[config.mk]
export PLATFORM = ihp-sg13g2
export DESIGN_NAME = regfile_wb
export DESIGN_NICKNAME = d
export VERILOG_FILES = /design/src/rtl/regfile_wb_pkg.sv /design/src/rtl/regfile_read_port.sv /design/src/rtl/regfile_wb.sv
export SDC_FILE = /design/constraint.sdc
export NUM_CORES = 2
export LEC_CHECK = 0
export ABC_AREA = 1
export BUFFER_PORTS_ARGS = -buffer_cell sg13g2_buf_2
export CAP_MARGIN = 25
export CORE_AREA = 24 24 646 401
export DETAILED_ROUTE_END_ITERATION = 12
export DIE_AREA = 0 0 670 425
export PLACE_DENSITY = 0.68
export SLEW_MARGIN = 20
export SYNTH_ARGS = -nofsm -noshare
export SYNTH_HDL_FRONTEND = slang
export SYNTH_SLANG_ARGS = --single-unit
[constraint.sdc]
create_clock -name clk -period 40.5 [get_ports clk]
set_clock_uncertainty 0.1 [all_clocks]
set_input_delay 6.075 -clock clk [delete_from_list [all_inputs] [get_ports clk]]
set_output_delay 6.075 -clock clk [all_outputs]
set_load 0.02 [all_outputs]
[src/rtl/regfile_wb_pkg.sv]
// regfile_wb_pkg: shared MIPS register-file widths, special indices and types
package regfile_wb_pkg;
  localparam int DATA_W = 32;
  localparam int ADDR_W = 5;
  typedef logic [ADDR_W-1:0] reg_idx_t;
  typedef logic [DATA_W-1:0] word_t;
  localparam reg_idx_t REG_ZERO = 5'd0;
  localparam reg_idx_t REG_RA = 5'd31;
endpackage

[src/rtl/regfile_read_port.sv]
// regfile_read_port: one combinational read port with zero-register and pending-write bypass
module regfile_read_port #(
  parameter int DATA_W = regfile_wb_pkg::DATA_W,
  parameter int ADDR_W = regfile_wb_pkg::ADDR_W,
  parameter int DEPTH = 32
) (
  input  logic [ADDR_W-1:0] addr,
  input  logic              pend_valid,
  input  logic [ADDR_W-1:0] pend_addr,
  input  logic [DATA_W-1:0] pend_data,
  input  logic [DATA_W-1:0] regs [DEPTH],
  output logic [DATA_W-1:0] data
);
  import regfile_wb_pkg::*;
  // r0 is hardwired; an uncommitted write shadows the array entry it targets
  always_comb data = (addr == ADDR_W'(REG_ZERO)) ? '0 :
                     (pend_valid && pend_addr == addr) ? pend_data : regs[addr];
endmodule

[src/rtl/regfile_wb.sv]
// regfile_wb: 32x32 register file with a one-entry pending write-back stage and two bypassed read ports
module regfile_wb #(
  parameter int DATA_W = regfile_wb_pkg::DATA_W,
  parameter int ADDR_W = regfile_wb_pkg::ADDR_W,
  parameter int DEPTH = 32
) (
  input  logic              clk,
  input  logic              rst,
  input  logic              wr_en,
  input  logic [ADDR_W-1:0] wr_addr,
  input  logic [DATA_W-1:0] wr_data,
  input  logic [ADDR_W-1:0] rd_addr_a,
  input  logic [ADDR_W-1:0] rd_addr_b,
  output logic [DATA_W-1:0] rd_data_a,
  output logic [DATA_W-1:0] rd_data_b,
  output logic              pend_valid,
  output logic [15:0]       wr_count
);
  import regfile_wb_pkg::*;
  logic [DATA_W-1:0] regs [DEPTH];
  logic [ADDR_W-1:0] pend_addr;
  logic [DATA_W-1:0] pend_data;
  // capture the presented write while committing the previous one; r0 writes never become pending
  always_ff @(posedge clk or posedge rst) begin
    if (rst) begin
      pend_valid <= 1'b0;
      pend_addr <= '0;
      pend_data <= '0;
      wr_count <= '0;
      for (int i = 0; i < DEPTH; i++) regs[i] <= '0;
    end else begin
      pend_valid <= wr_en && (wr_addr != ADDR_W'(REG_ZERO));
      pend_addr <= wr_addr;
      pend_data <= wr_data;
      if (pend_valid) begin
        regs[pend_addr] <= pend_data;
        wr_count <= wr_count + 16'd1;
      end
    end
  end
  regfile_read_port #(.DATA_W(DATA_W), .ADDR_W(ADDR_W), .DEPTH(DEPTH)) u_rd_a (
    .addr(rd_addr_a), .pend_valid(pend_valid), .pend_addr(pend_addr),
    .pend_data(pend_data), .regs(regs), .data(rd_data_a)
  );
  regfile_read_port #(.DATA_W(DATA_W), .ADDR_W(ADDR_W), .DEPTH(DEPTH)) u_rd_b (
    .addr(rd_addr_b), .pend_valid(pend_valid), .pend_addr(pend_addr),
    .pend_data(pend_data), .regs(regs), .data(rd_data_b)
  );
endmodule

==> metrics.cfg <==
[run_status]
status = finished with violations
violations = fanout limit

[worst_setup_path]
cp_data_arrival_time_ns = 9.53
required_ns = 34.33
startpoint = rd_addr_a[3]
crit-reg2reg-launch = pend_valid
worstSetupStartpointType = input pin
critPathCaptureType = primary output
worstSetupPathType = input pin to primary output
path_max_fanout = 8

[grt]
grt_max_degree = 17
grt_overflow = 0
grt_pass1_wl_mm = 493.3
antenna_found_initial = 0
gr-usage-all-layers = 0.1505
grt_pass1_vias = 60628

[synth]
yosysWarnings = 1
seq_area_frac_synth = 0.4571
ys_seq_elements = 1078
synth.most_common_cell = nand2_1
synth_xor_area_frac = 0.001885
synthFlopType = dfrbpq_1
synth_area_mm2 = 0.1155
syn_area_per_cell_um2 = 14.00
synth_top_area_frac = 0.4571
syn_nets = 8304
synth_common_cells = nand2_1 (1,961), o21ai_1 (1,676), dfrbpq_1 (1,078), a21oi_1 (815), nand3_1 (655)
synth_cell_types = 32
synth_compound_area_frac = 0.1986
synth_top_cell_by_area = dfrbpq_1
postSynthCellCount = 8254
yosys.area_share.simple = 0.2229
muxShareOfSynthArea = 0.0001571
synth_comb_area_leader = simple AND/OR/NAND/NOR gates
ys_top_cells_by_area = dfrbpq_1 (46%), o21ai_1 (13%), nand2_1 (12%)

[die]
num_tap_cells = 0
core_area_mm2 = 0.2326
start_util = 0.4966
die_w_um = 670
num_io_pins = 131
fp-row-count = 99
dieArea_mm2 = 0.2848
dieHeight_um = 425

[clock_tree]
root_buffer = buf_16
clk_latency_ns = 0.44
cts_resized = 0
cts_setup_buffers = 0
htreeDepth = 5
cts_buffers = 184
clockBufferDepth = 4
path_clk_slew_ns = 0.02
numClockSinks = 1078
cts_hold_buf = 0
cts_tree = done

[timing]
period_share = 0.3878
tightest_slew_ns = 1.067
setup_viol = 0
fmax_mhz = 63.67
setup_tns_ns = 0
slew_headroom = 0.5744
period_needed_ns = 15.71
setup_ws_ns = 24.79
drv_slew = 0
rsz0062_at_grt = false
hold_viol_final = 0
drv_fanout = 2

[finish]
syn2layout_area_growth_pct = 6.967
nNetsFinal = 9038
layout-drive-gt1-share = 0.03903
final_util = 0.5313

[power]
total_power_mw = 3.221
p_leak_nw = 7501
ir_worst_vdd_uv = 1158
p_per_area_mw_per_mm2 = 26.07

[min_path]
hp-start = wr_count[2]
hp-class = flop to flop

[detailed_routing]
drc = 0
wire_per_inst_um = 38.67
antenna_left = 0
vias = 64754
vias_per_cell = 7.199
drt-total-wl_mm = 347.8
drt_iter0_drc = 5861
first_pass_iters = 5

[place]
dp_hpwl_mm = 265.2
io_buffers = 130
place.gp.congestion = 0.5671
place_ws_ns = 24.94

[run]
drv_cap = 0

## final cells by class
cell class / instances / area, um2
repair buffers: 1346 / 10000
flip-flops and latches: 1078 / 52810
fillers: 13135 / 109000
diodes: 1 / 5.443
inverters: 569 / 3155
clock buffers: 191 / 8664
multi-input cells: 5809 / 48930
clock inverters: 1 / 7.258
## report_power, final
part	internal, mW	switching, mW
logic	0.134	0.248
clock network	0.687	0.356
registers	1.69	0.0987
total	2.51	0.703
## final timing paths
path,depth (start not counted),end,slack [ns]
max in group asynchronous,10,regs[396],32.12
setup reg to reg,9,regs[700],37.33
hold reg to reg,1,wr_count[2],0.19
hold / removal,1,wr_count[2],0.19
min in group asynchronous,2,regs[141],5.96
setup / recovery,12,rd_data_a[3],24.79
## per-layer routing
layer,vias to the layer above,global-route usage,wire [um]
Metal1,29524,-,-
Metal2,30990,0.3119,139300
Metal5,-,0.004833,4760
Metal3,3976,0.2775,175200
Metal4,264,0.009783,28510
## placed cells by master, fill, tap and decap left out, drive strengths merged, types with 10 or more instances in the layout
master and instances:
a21oi 815, a22oi 25, buf 1537, dfrbpq 1078
inv 570, nand2 1962, nand2b 196, nand3 655
nand4 15, nor2 286, nor2b 36, nor3 100
o21ai 1676, xor2 10
## cells by family after synthesis
| group | after synthesis |
|---|---|
| simple gates | 3271 |
| compound gates | 2522 |
| buf+inv | 1367 |
| flops | 1078 |
| xor+xnor | 15 |
| mux | 1 |
## critical path, cell delays in order
cell and delay, ns:
buf_2 0.16, inv_1 0.26, buf_1 0.43, nor2_1 0.91, buf_1 0.52, buf_1 0.37
nand3_1 0.15, nand4_1 0.08, a21oi_1 0.10, nor2_1 0.25, nor2_1 0.09, buf_2 0.12
## flip-flops by register name, summed over array words and instances (netlist names)
signal      cells
pend_addr       5
pend_data      32
pend_valid      1
regs         1024
wr_count       16
## metrics by stage
stage,std cells,hold WS [ns],instance area (um2)
CTS,8994,0.1772,123600
global placement,8802,0.1711,114900
global route,8994,0.1980,123600
detailed placement,8802,0.1786,114900
finish,8995,0.1860,123600
floorplan,8254,0.1667,115500
No activity file was read; power rests on OpenSTA's default activity.
